<file path="src/rtl/drive_cmd_tx_if.sv">
// Command/serial bundle between the driving-mode logic and the UART command transmitter.
interface drive_cmd_tx_if;
    logic       power;
    logic [1:0] global_state;
    logic [3:0] moving_state;
    logic       tx;
    logic       busy;
    logic       frame_done;

    // Transmitter side: takes the command fields, drives the serial line and status.
    modport slave (
        input  power, global_state, moving_state,
        output tx, busy, frame_done
    );

    // Command source side.
    modport master (
        output power, global_state, moving_state,
        input  tx, busy, frame_done
    );
endinterface

</file>
<file path="src/rtl/drive_cmd_tx.sv">
// UART 8N1 command transmitter: packs power/global_state/moving_state into one byte
// and sends it whenever it changes, plus a periodic keep-alive copy.
module drive_cmd_tx #(
    parameter int CLKS_PER_BIT   = 10416,
    parameter int REFRESH_CYCLES = 2_000_000
) (
    input  logic            sys_clk,
    input  logic            rst,
    drive_cmd_tx_if.slave   bus
);
    localparam int BW = (CLKS_PER_BIT   > 1) ? $clog2(CLKS_PER_BIT)   : 1;
    localparam int RW = (REFRESH_CYCLES > 1) ? $clog2(REFRESH_CYCLES) : 1;
    localparam logic [BW-1:0] BAUD_LAST = BW'(CLKS_PER_BIT - 1);
    localparam logic [RW-1:0] REF_LAST  = RW'(REFRESH_CYCLES - 1);

    typedef enum logic [1:0] {IDLE, START, DATA, STOP} state_t;

    state_t          r_state;
    logic [7:0]      r_last_sent;
    logic            r_pend;
    logic [RW-1:0]   r_refresh_cnt;
    logic [BW-1:0]   r_baud_cnt;
    logic [2:0]      r_bit_idx;
    logic [7:0]      r_shift;
    logic            r_tx;
    logic            r_busy;
    logic            r_frame_done;

    logic [7:0]      w_cmd;
    logic            w_refresh_hit;
    logic            w_want;
    logic            w_baud_last;

    // Command byte and send request; a reverted change compares equal and sends nothing.
    always_comb begin
        w_cmd         = bus.power ? {1'b0, bus.global_state, 1'b1, bus.moving_state} : 8'h00;
        w_refresh_hit = (r_refresh_cnt == REF_LAST);
        w_want        = r_pend | w_refresh_hit | (w_cmd != r_last_sent);
        w_baud_last   = (r_baud_cnt == BAUD_LAST);
    end

    // Keep-alive timer, free-running regardless of the line state.
    always_ff @(posedge sys_clk or negedge rst) begin
        if (!rst) r_refresh_cnt <= '0;
        else if (w_refresh_hit) r_refresh_cnt <= '0;
        else r_refresh_cnt <= r_refresh_cnt + 1'b1;
    end

    // Frame FSM; pend starts set so a frame goes out right after reset.
    always_ff @(posedge sys_clk or negedge rst) begin
        if (!rst) begin
            r_state      <= IDLE;
            r_last_sent  <= 8'h00;
            r_pend       <= 1'b1;
            r_baud_cnt   <= '0;
            r_bit_idx    <= '0;
            r_shift      <= '0;
            r_tx         <= 1'b1;
            r_busy       <= 1'b0;
            r_frame_done <= 1'b0;
        end else begin
            r_frame_done <= 1'b0;
            // A keep-alive tick during a frame is remembered and served on return to IDLE.
            if (r_state != IDLE && w_refresh_hit) r_pend <= 1'b1;
            case (r_state)
                IDLE: begin
                    if (w_want) begin
                        r_shift     <= w_cmd;
                        r_last_sent <= w_cmd;
                        r_pend      <= 1'b0;
                        r_tx        <= 1'b0;
                        r_busy      <= 1'b1;
                        r_baud_cnt  <= '0;
                        r_state     <= START;
                    end
                end
                START: begin
                    if (w_baud_last) begin
                        r_baud_cnt <= '0;
                        r_tx       <= r_shift[0];
                        r_bit_idx  <= '0;
                        r_state    <= DATA;
                    end else begin
                        r_baud_cnt <= r_baud_cnt + 1'b1;
                    end
                end
                DATA: begin
                    if (w_baud_last) begin
                        r_baud_cnt <= '0;
                        if (r_bit_idx == 3'd7) begin
                            r_tx    <= 1'b1;
                            r_state <= STOP;
                        end else begin
                            r_shift   <= r_shift >> 1;
                            r_bit_idx <= r_bit_idx + 1'b1;
                            r_tx      <= r_shift[1];
                        end
                    end else begin
                        r_baud_cnt <= r_baud_cnt + 1'b1;
                    end
                end
                STOP: begin
                    if (w_baud_last) begin
                        r_baud_cnt   <= '0;
                        r_busy       <= 1'b0;
                        r_frame_done <= 1'b1;
                        r_state      <= IDLE;
                    end else begin
                        r_baud_cnt <= r_baud_cnt + 1'b1;
                    end
                end
                default: r_state <= IDLE;
            endcase
        end
    end

    assign bus.tx         = r_tx;
    assign bus.busy       = r_busy;
    assign bus.frame_done = r_frame_done;
endmodule

</file>
<file path="src/flat_wrapper.sv">
// flat-port wrapper written by rule: the top's interface ports become plain ports
module drive_cmd_tx_flat 
#(
    parameter int CLKS_PER_BIT   = 10416,
    parameter int REFRESH_CYCLES = 2_000_000
)
  (sys_clk, rst, bus_power, bus_global_state, bus_moving_state, bus_tx, bus_busy, bus_frame_done);
  drive_cmd_tx_if bus_i ();
  input  logic sys_clk;
  input  logic rst;
  input wire logic [$bits(bus_i.power)-1:0] bus_power;
  input wire logic [$bits(bus_i.global_state)-1:0] bus_global_state;
  input wire logic [$bits(bus_i.moving_state)-1:0] bus_moving_state;
  output wire logic [$bits(bus_i.tx)-1:0] bus_tx;
  output wire logic [$bits(bus_i.busy)-1:0] bus_busy;
  output wire logic [$bits(bus_i.frame_done)-1:0] bus_frame_done;
  assign bus_i.power = bus_power;
  assign bus_i.global_state = bus_global_state;
  assign bus_i.moving_state = bus_moving_state;
  assign bus_tx = bus_i.tx;
  assign bus_busy = bus_i.busy;
  assign bus_frame_done = bus_i.frame_done;
  drive_cmd_tx #(.CLKS_PER_BIT(CLKS_PER_BIT), .REFRESH_CYCLES(REFRESH_CYCLES)) u_core (.sys_clk(sys_clk), .rst(rst), .bus(bus_i));
endmodule
</file>
<file path="config.mk">
export PLATFORM = asap7
export DESIGN_NAME = drive_cmd_tx_flat
export DESIGN_NICKNAME = d
export VERILOG_FILES = /design/src/rtl/drive_cmd_tx_if.sv /design/src/rtl/drive_cmd_tx.sv /design/src/flat_wrapper.sv
export SDC_FILE = /design/constraint.sdc
export NUM_CORES = 1
export LEC_CHECK = 0
export BUFFER_PORTS_ARGS = -buffer_cell BUFx2_ASAP7_75t_R
export CORE_ASPECT_RATIO = 1.75
export CORE_MARGIN = 0.5
export CORE_UTILIZATION = 62
export CORNER = BC
export CTS_CLUSTER_SIZE = 25
export DETAILED_ROUTE_END_ITERATION = 6
export PLACE_DENSITY = 0.78
export RECOVER_POWER = 50
export SETUP_SLACK_MARGIN = 2.0
export SLEW_MARGIN = 10
export SYNTH_ARGS = -nofsm -noshare
export SYNTH_HDL_FRONTEND = slang
export SYNTH_SLANG_ARGS = --single-unit
export TNS_END_PERCENT = 1
</file>
<file path="constraint.sdc">
# times in ps, capacitances in fF
create_clock -name sys_clk -period 309 [get_ports sys_clk]
set_input_delay 30.9 -clock sys_clk [delete_from_list [all_inputs] [get_ports sys_clk]]
set_output_delay 30.9 -clock sys_clk [all_outputs]
set_load 3 [all_outputs]
</file>
==> impl_metrics.tcl, run 1 <==
set metrics [dict create \
    synth.largest_area_cell "DFFASRHQNx1" \
    fin_crit_ps 279 \
    cp-start-kind "register" \
    timing.setup.critical_path_class "register to register" \
    maximum_number_of_pins_on_one_net_before_global_route_repair 43 \
    synth_area_leaders "DFFASRHQNx1 (46%), AO21x1 (4.6%), OA21x2 (4.1%), AOI21x1 (3.9%), OAI21x1 (3.9%)" \
    detailroute.wirelength.m3_um 491 \
    setup_total_negative_slack_ps 0 \
    clkTransAtPathRegs_ps 14 \
    post_drt_wl_per_cell_um 1.71 \
    final-hold-violation-count 0 \
    rows 42 \
    cts_tree "done" \
    power_leakage_uw 0.0278 \
    core_region_area_um2 74.1 \
    route.antenna.remaining_nets 0 \
    cts.repair.resized 0 \
    timing.critical_path.slowest_cell_delay_ps 55 \
    netlist_area_um2 47.4 \
    yosys_warnings 1 \
    path_cells "OR5x1 > OR4x2 > OR4x2 > OR5x1 > XOR2x2 > AND2x2" \
    power-per-cell-area_mw_per_mm2 8760 \
    post_synth_inst_count 320 \
    synth_most_common_cell "DFFASRHQNx1" \
    dr_total_vias 3196 \
    first_global_vias 3031 \
    die_area_um2 95.6 \
    final_net_count 400 \
    least_margin_pin_slew_ps 143 \
    ys.flop_type "DFFASRHQNx1" \
    m2Wirelength_um 260 \
    netlist_top_cells_count "DFFASRHQNx1 (58), INVx1 (33), AO21x1 (25)" \
    tritoncts_num_sinks 58 \
    synth-async-reset-ratio_pct 100 \
    multi_input_area_um2 23.0 \
    rsz0062_at_grt "false" \
    yosysTopAreaCellShare_pct 46.4 \
    synth_register_bits 58 \
    worstHoldPathType "input port to register" \
    clock_tree.root_cell "BUFx4" \
    top_level_ports 12 \
    drcViolationCount 0 \
    cts_buffers 9 \
    grt_use_total_pct 11.2 \
    critical_path_peak_fanout 6 \
    crit_slowest_cell "DFFASRHQNx1" \
    timing_max_transition_violations_final 0 \
    finalPower_uw 479 \
    detail_route.vias_per_cell 6.66 \
    final_min_period_over_clock_period_pct 90.1 \
    gp_congestion 0.520 \
    insertedDiodeCount 0 \
    syn_avg_cell_area_um2 0.148 \
    fin_area_um2 54.6 \
    grt.overflow.total 0 \
    wirelength_um 822 \
    clk-insertion-delay-late_ps 45 \
    grt_first_pass_wirelength_um 1350 \
    layout.filler_cells 388 \
    detailedRoute.firstPassIterationCount 3 \
    floorplan.initialDensity_pct 64.0 \
    max-slew-margin-rel_pct 55.4 \
    postPlaceCellArea_um2 52.5 \
    cts_htree_levels 3 \
    setup-violations-final 0 \
    timing.critical_path.required_ps 340 \
    syn2layout_area_growth_pct 15.3 \
    die_y_um 12.6 \
    cap_violations 0 \
    ir_worst_vdd_v 0.00372 \
    critical_path_arrival_ps 310 \
    fmax_mhz 3590 \
    max-clock-path-buffers 2 \
    dpl.hpwl_um 620 \
    drive_gt1_share_pct 23.2 \
    timing.critical_path.to_type "register" \
    register_area_um2 22.0 \
    dieWidth_um 7.61 \
    detailroute.wirelength.m4_um 51 \
    cts_hold_buf 0 \
    synth.yosys.seq_area_share_pct 46.4 \
    timing.clock.skew_ps 2.57 \
    post_cts_setup_bufs 0 \
    run_status "finished, final reports clean" \
    drt_iter0_drc 41 \
    port_buffers 11 \
    yosys.cell_types.count 35 \
]
## critical path, delay by kind of cell (launching register included)
family / cells / cell delay [ps]
XOR/XNOR: 1 / 25
flip-flops: 1 / 55
AND/OR/NAND/NOR: 5 / 183
## through the flow
stage	hold slack, ps	setup slack, ps	util (%)	cells
finish	5.30	30.5	73.7	480
global route	4.13	22.2	73.7	480
CTS	5.08	29.9	73.8	480
detailed placement	38.9	33.9	70.9	464
global placement	38.4	37.0	70.9	464
floorplan	5.11	44.1	-	377
## state kept, by name (all words and copies together), names as in the netlist
register	cells
u_core.r_refresh_cnt	21
u_core.r_baud_cnt	14
u_core.r_last_sent	7
u_core.r_shift	7
u_core.r_bit_idx	3
u_core.r_state	2
u_core.bus.busy	1
u_core.bus.frame_done	1
u_core.bus.tx	1
u_core.r_pend	1
## final cells by class
cell class	instances	share of cell area (%)
clock buffers	16	3.84
inverters	33	2.64
multi-input cells	216	42.1
flip-flops and latches	58	40.2
well taps	84	4.48
tie cells	58	4.64
repair buffers	15	2.08
## kinds of logic after synthesis
group,Yosys count,synth area share (%)
xor+xnor,14,4.74
flops,58,46.4
compound gates,87,19.9
buf+inv,45,5.04
other cells,1,0.0923
simple gates,115,23.8
## report_power, final
part	total, µW	leakage, µW	switching, µW	internal, µW
Clock	265	0.00172	98.6	167
Sequential	184	0.00637	0.443	184
Combinational	28.8	0.0197	20.8	7.97
## path summary, 6_finish.rpt
kind,startpoint,end,slack (ps),cells past startpoint
hold reg to reg,u_core.bus.busy,u_core.bus.busy,39,1
setup / recovery,u_core.r_refresh_cnt[0],u_core.r_refresh_cnt[20],30,6
min in group asynchronous,rst,u_core.bus.busy,10,1
max in group asynchronous,rst,u_core.r_baud_cnt[0],223,2
setup reg to reg,u_core.r_refresh_cnt[0],u_core.r_refresh_cnt[20],30,6
hold / removal,bus_global_state[1],u_core.r_shift[6],5,3
## metal layers
layer / vias to the layer above / part of all wire (%) / GRT usage [%]
M6: 0 / 0 / 0
M3: 145 / 60 / 26.0
M7: - / 0 / 0
M5: 0 / 2.3 / 3.85
M2: 1805 / 32 / 22.0
M4: 28 / 6.2 / 2.32
M1: 1218 / - / -
## layout by cell type (no fill, tap or decap), types with 7 or more instances in the layout
cell,n
AND2x2,11
BUFx2,13
NOR2x1,11
OR5x1,9
DFFASRHQNx1,58
NAND2x1,14
BUFx4,9
AOI21x1,16
AND3x1,11
INVx1,33
AND4x1,10
OA21x2,19
OR2x2,7
OR4x1,7
OR3x1,19
XOR2x2,10
TIEHIx1,58
AO21x1,25
OAI21x1,16
(Power assumes the default switching activity.)
==> run 2, diff against run 1 <==
Settings changed: ABC_AREA from default to 1, CORE_UTILIZATION 62 to 65, CTS_CLUSTER_SIZE 25 to default, PLACE_DENSITY 0.78 to 0.81.
Clock period 309 ps to 360 ps, I/O delays scaled along.
==> run 2 against run 1 <==
Clock power fell by 16%. Clock-buffer cell count did not move. Clock skew fell by 0.055 ps. Synthesized cell count rose by 11%. Synthesized area rose by 7.2%. Combinational power rose to 9.2 times the previous value. Die area rose by 2.0%. Highest routed layer unchanged.
==> impl_metrics.tcl, run 2 <==
set metrics [dict create \
    netlist_top_cells_count "DFFASRHQNx1 (58), NAND2x1 (51), INVx1 (44)" \
    timing.critical_path.required_ps 399 \
    run_status "finished, final reports clean" \
    netlist_area_um2 50.8 \
    largest_reg_flops 21 \
    cap_violations 0 \
    dieWidth_um 7.68 \
    postPlaceCellArea_um2 56.0 \
    yosys_warnings 1 \
    gp_congestion 0.550 \
    post_cts_setup_bufs 0 \
    cts_htree_levels 3 \
    insertedDiodeCount 0 \
    yosysTopAreaCellShare_pct 43.3 \
    timing.critical_path.to_type "register" \
    fin_crit_ps 261 \
    registers.top_by_ff_count "u_core.r_refresh_cnt" \
    detail_route.vias_per_cell 5.76 \
    final-hold-violation-count 0 \
    dpl.hpwl_um 618 \
    timing_max_transition_violations_final 0 \
    layout.filler_cells 414 \
    post_synth_inst_count 355 \
    power_leakage_uw 0.0279 \
    yosys.cell_types.count 32 \
    tritoncts_num_sinks 58 \
    cp-start-kind "register" \
    synth_area_leaders "DFFASRHQNx1 (43%), NAND2x1 (8.8%), XOR2x2 (6.9%), NOR2x1 (6.2%), OAI21x1 (5.5%)" \
    maximum_number_of_pins_on_one_net_before_global_route_repair 59 \
    drcViolationCount 0 \
    core_region_area_um2 77.1 \
    rsz0062_at_grt "false" \
    wirelength_um 778 \
    fmax_mhz 3830 \
    setup_total_negative_slack_ps 0 \
    first_global_vias 3005 \
    post_drt_wl_per_cell_um 1.50 \
    critical_path_peak_fanout 16 \
    grt_use_total_pct 11.2 \
    timing.clock.skew_ps 2.51 \
    cts_buffers 9 \
    die_y_um 12.7 \
    drt_iter0_drc 68 \
    worstHoldPathType "input port to register" \
    cts.repair.resized 0 \
    port_buffers 11 \
    critical_path_arrival_ps 300 \
    ir_worst_vdd_v 0.00392 \
    cts_hold_buf 0 \
    max-slew-margin-rel_pct 38.7 \
    layout_top_registers "u_core.r_refresh_cnt x21, u_core.r_baud_cnt x14" \
    synth_most_common_cell "DFFASRHQNx1" \
    synth.largest_area_cell "DFFASRHQNx1" \
    syn2layout_area_growth_pct 14.1 \
    rows 43 \
    synth.yosys.seq_area_share_pct 43.3 \
    top_library_cells_by_usage_in_the_layout_fill_and_taps_aside "DFFASRHQNx1 (58), TIEHIx1 (58), NAND2x1 (51), INVx1 (44), NOR2x1 (36)" \
    ys.flop_type "DFFASRHQNx1" \
    power-per-cell-area_mw_per_mm2 12700 \
    grt_first_pass_wirelength_um 1330 \
    drive_gt1_share_pct 22.6 \
    max-clock-path-buffers 2 \
    fin_area_um2 58.0 \
    least_margin_pin_slew_ps 196 \
    synth-async-reset-ratio_pct 100 \
    cts_tree "done" \
    syn_avg_cell_area_um2 0.143 \
    detailedRoute.firstPassIterationCount 3 \
    final_min_period_over_clock_period_pct 72.5 \
    dr_total_vias 2990 \
    die_area_um2 97.6 \
    floorplan.initialDensity_pct 65.9 \
    synth_register_bits 58 \
    timing.setup.critical_path_class "register to register" \
    grt.overflow.total 0 \
    top_level_ports 12 \
    route.antenna.remaining_nets 0 \
    final_net_count 437 \
    clk-insertion-delay-late_ps 45 \
    setup-violations-final 0 \
    clock_tree.root_cell "BUFx4" \
    clkTransAtPathRegs_ps 14 \
]
[run 2: changes by cell type in the layout (fill, tap and decap cells not counted), sizes merged, moves of 12 or more]
cell / before / now
OR3: 21 / 0
INV: 33 / 53
OA21: 19 / 5
XOR2: 10 / 22
NAND2: 14 / 59
NOR2: 12 / 37
[run 2: logic make-up after synthesis]
group / share of synthesized area (%)
AND/OR/NAND/NOR: 28.3
other: 0.0861
buffers and inverters: 6.08
flip-flops: 43.3
XOR/XNOR: 7.26
AO/OA/AOI/OAI: 15.0
[run 2: area by class of cell]
class | count | area (µm²) | area share (%)
multi-input cells | 237 | 25.7 | 44.3
flip-flops and latches | 58 | 22.0 | 37.9
tie cells | 58 | 2.54 | 4.37
well taps | 86 | 2.51 | 4.32
inverters | 53 | 2.46 | 4.25
clock buffers | 16 | 2.01 | 3.47
repair buffers | 11 | 0.802 | 1.38
[run 2: through the flow]
step / util [%] / power [µW] / hold WS, ps / setup slack [ps] / std cells
5_1_grt: 75.2 / 760 / 2.44 / 87.0 / 519
3_5_place_dp: 72.6 / 517 / 38.3 / 96.8 / 503
4_1_cts: 75.2 / 738 / 4.10 / 99.1 / 519
3_3_place_gp: 72.6 / 514 / 36.7 / 99.0 / 503
2_1_floorplan: - / 493 / 10.2 / 137 / 412
6_report: 75.2 / 735 / 5.28 / 99.1 / 519
[run 2: final timing paths]
check / startpoint / endpoint / slack, ps / depth (start not counted)
setup / recovery: u_core.r_refresh_cnt[0] / u_core.r_shift[6] / 99 / 9
hold / removal: bus_moving_state[0] / u_core.r_last_sent[0] / 5 / 3
setup reg to reg: u_core.r_refresh_cnt[0] / u_core.r_shift[6] / 99 / 9
hold reg to reg: u_core.r_refresh_cnt[0] / u_core.r_refresh_cnt[0] / 37 / 0
max in group asynchronous: rst / u_core.r_pend / 261 / 1
min in group asynchronous: rst / u_core.r_refresh_cnt[17] / 23 / 1
[run 2: where the power goes]
group | total [µW] | switching, µW | leakage (µW) | internal, µW
Sequential | 248 | 28.1 | 0.00612 | 220
Clock | 222 | 84.4 | 0.00165 | 138
Combinational | 265 | 168 | 0.0201 | 97.3
Total | 735 | 280 | 0.0279 | 455
[run 2: routing by layer]
layer	wire, µm	vias up	track usage, %	share of wire (%)
M1	-	1204	-	-
M2	238	1673	19.8	31
M3	487	95	27.1	63
M4	36	18	2.77	4.6
M5	16	0	3.85	2.1
M6	0	0	0	0
M7	0	-	0	0
[run 2: worst max-delay path, stage by stage (launching register included)]
cell and delay (ps):
DFFASRHQNx1 50, NOR2x1 20, NAND2x2 22, NOR2x1 12, NAND2x1 14, OAI21x1 17, OAI21x1 61, INVx2 20
NAND2x1 21, OAI21x1 10
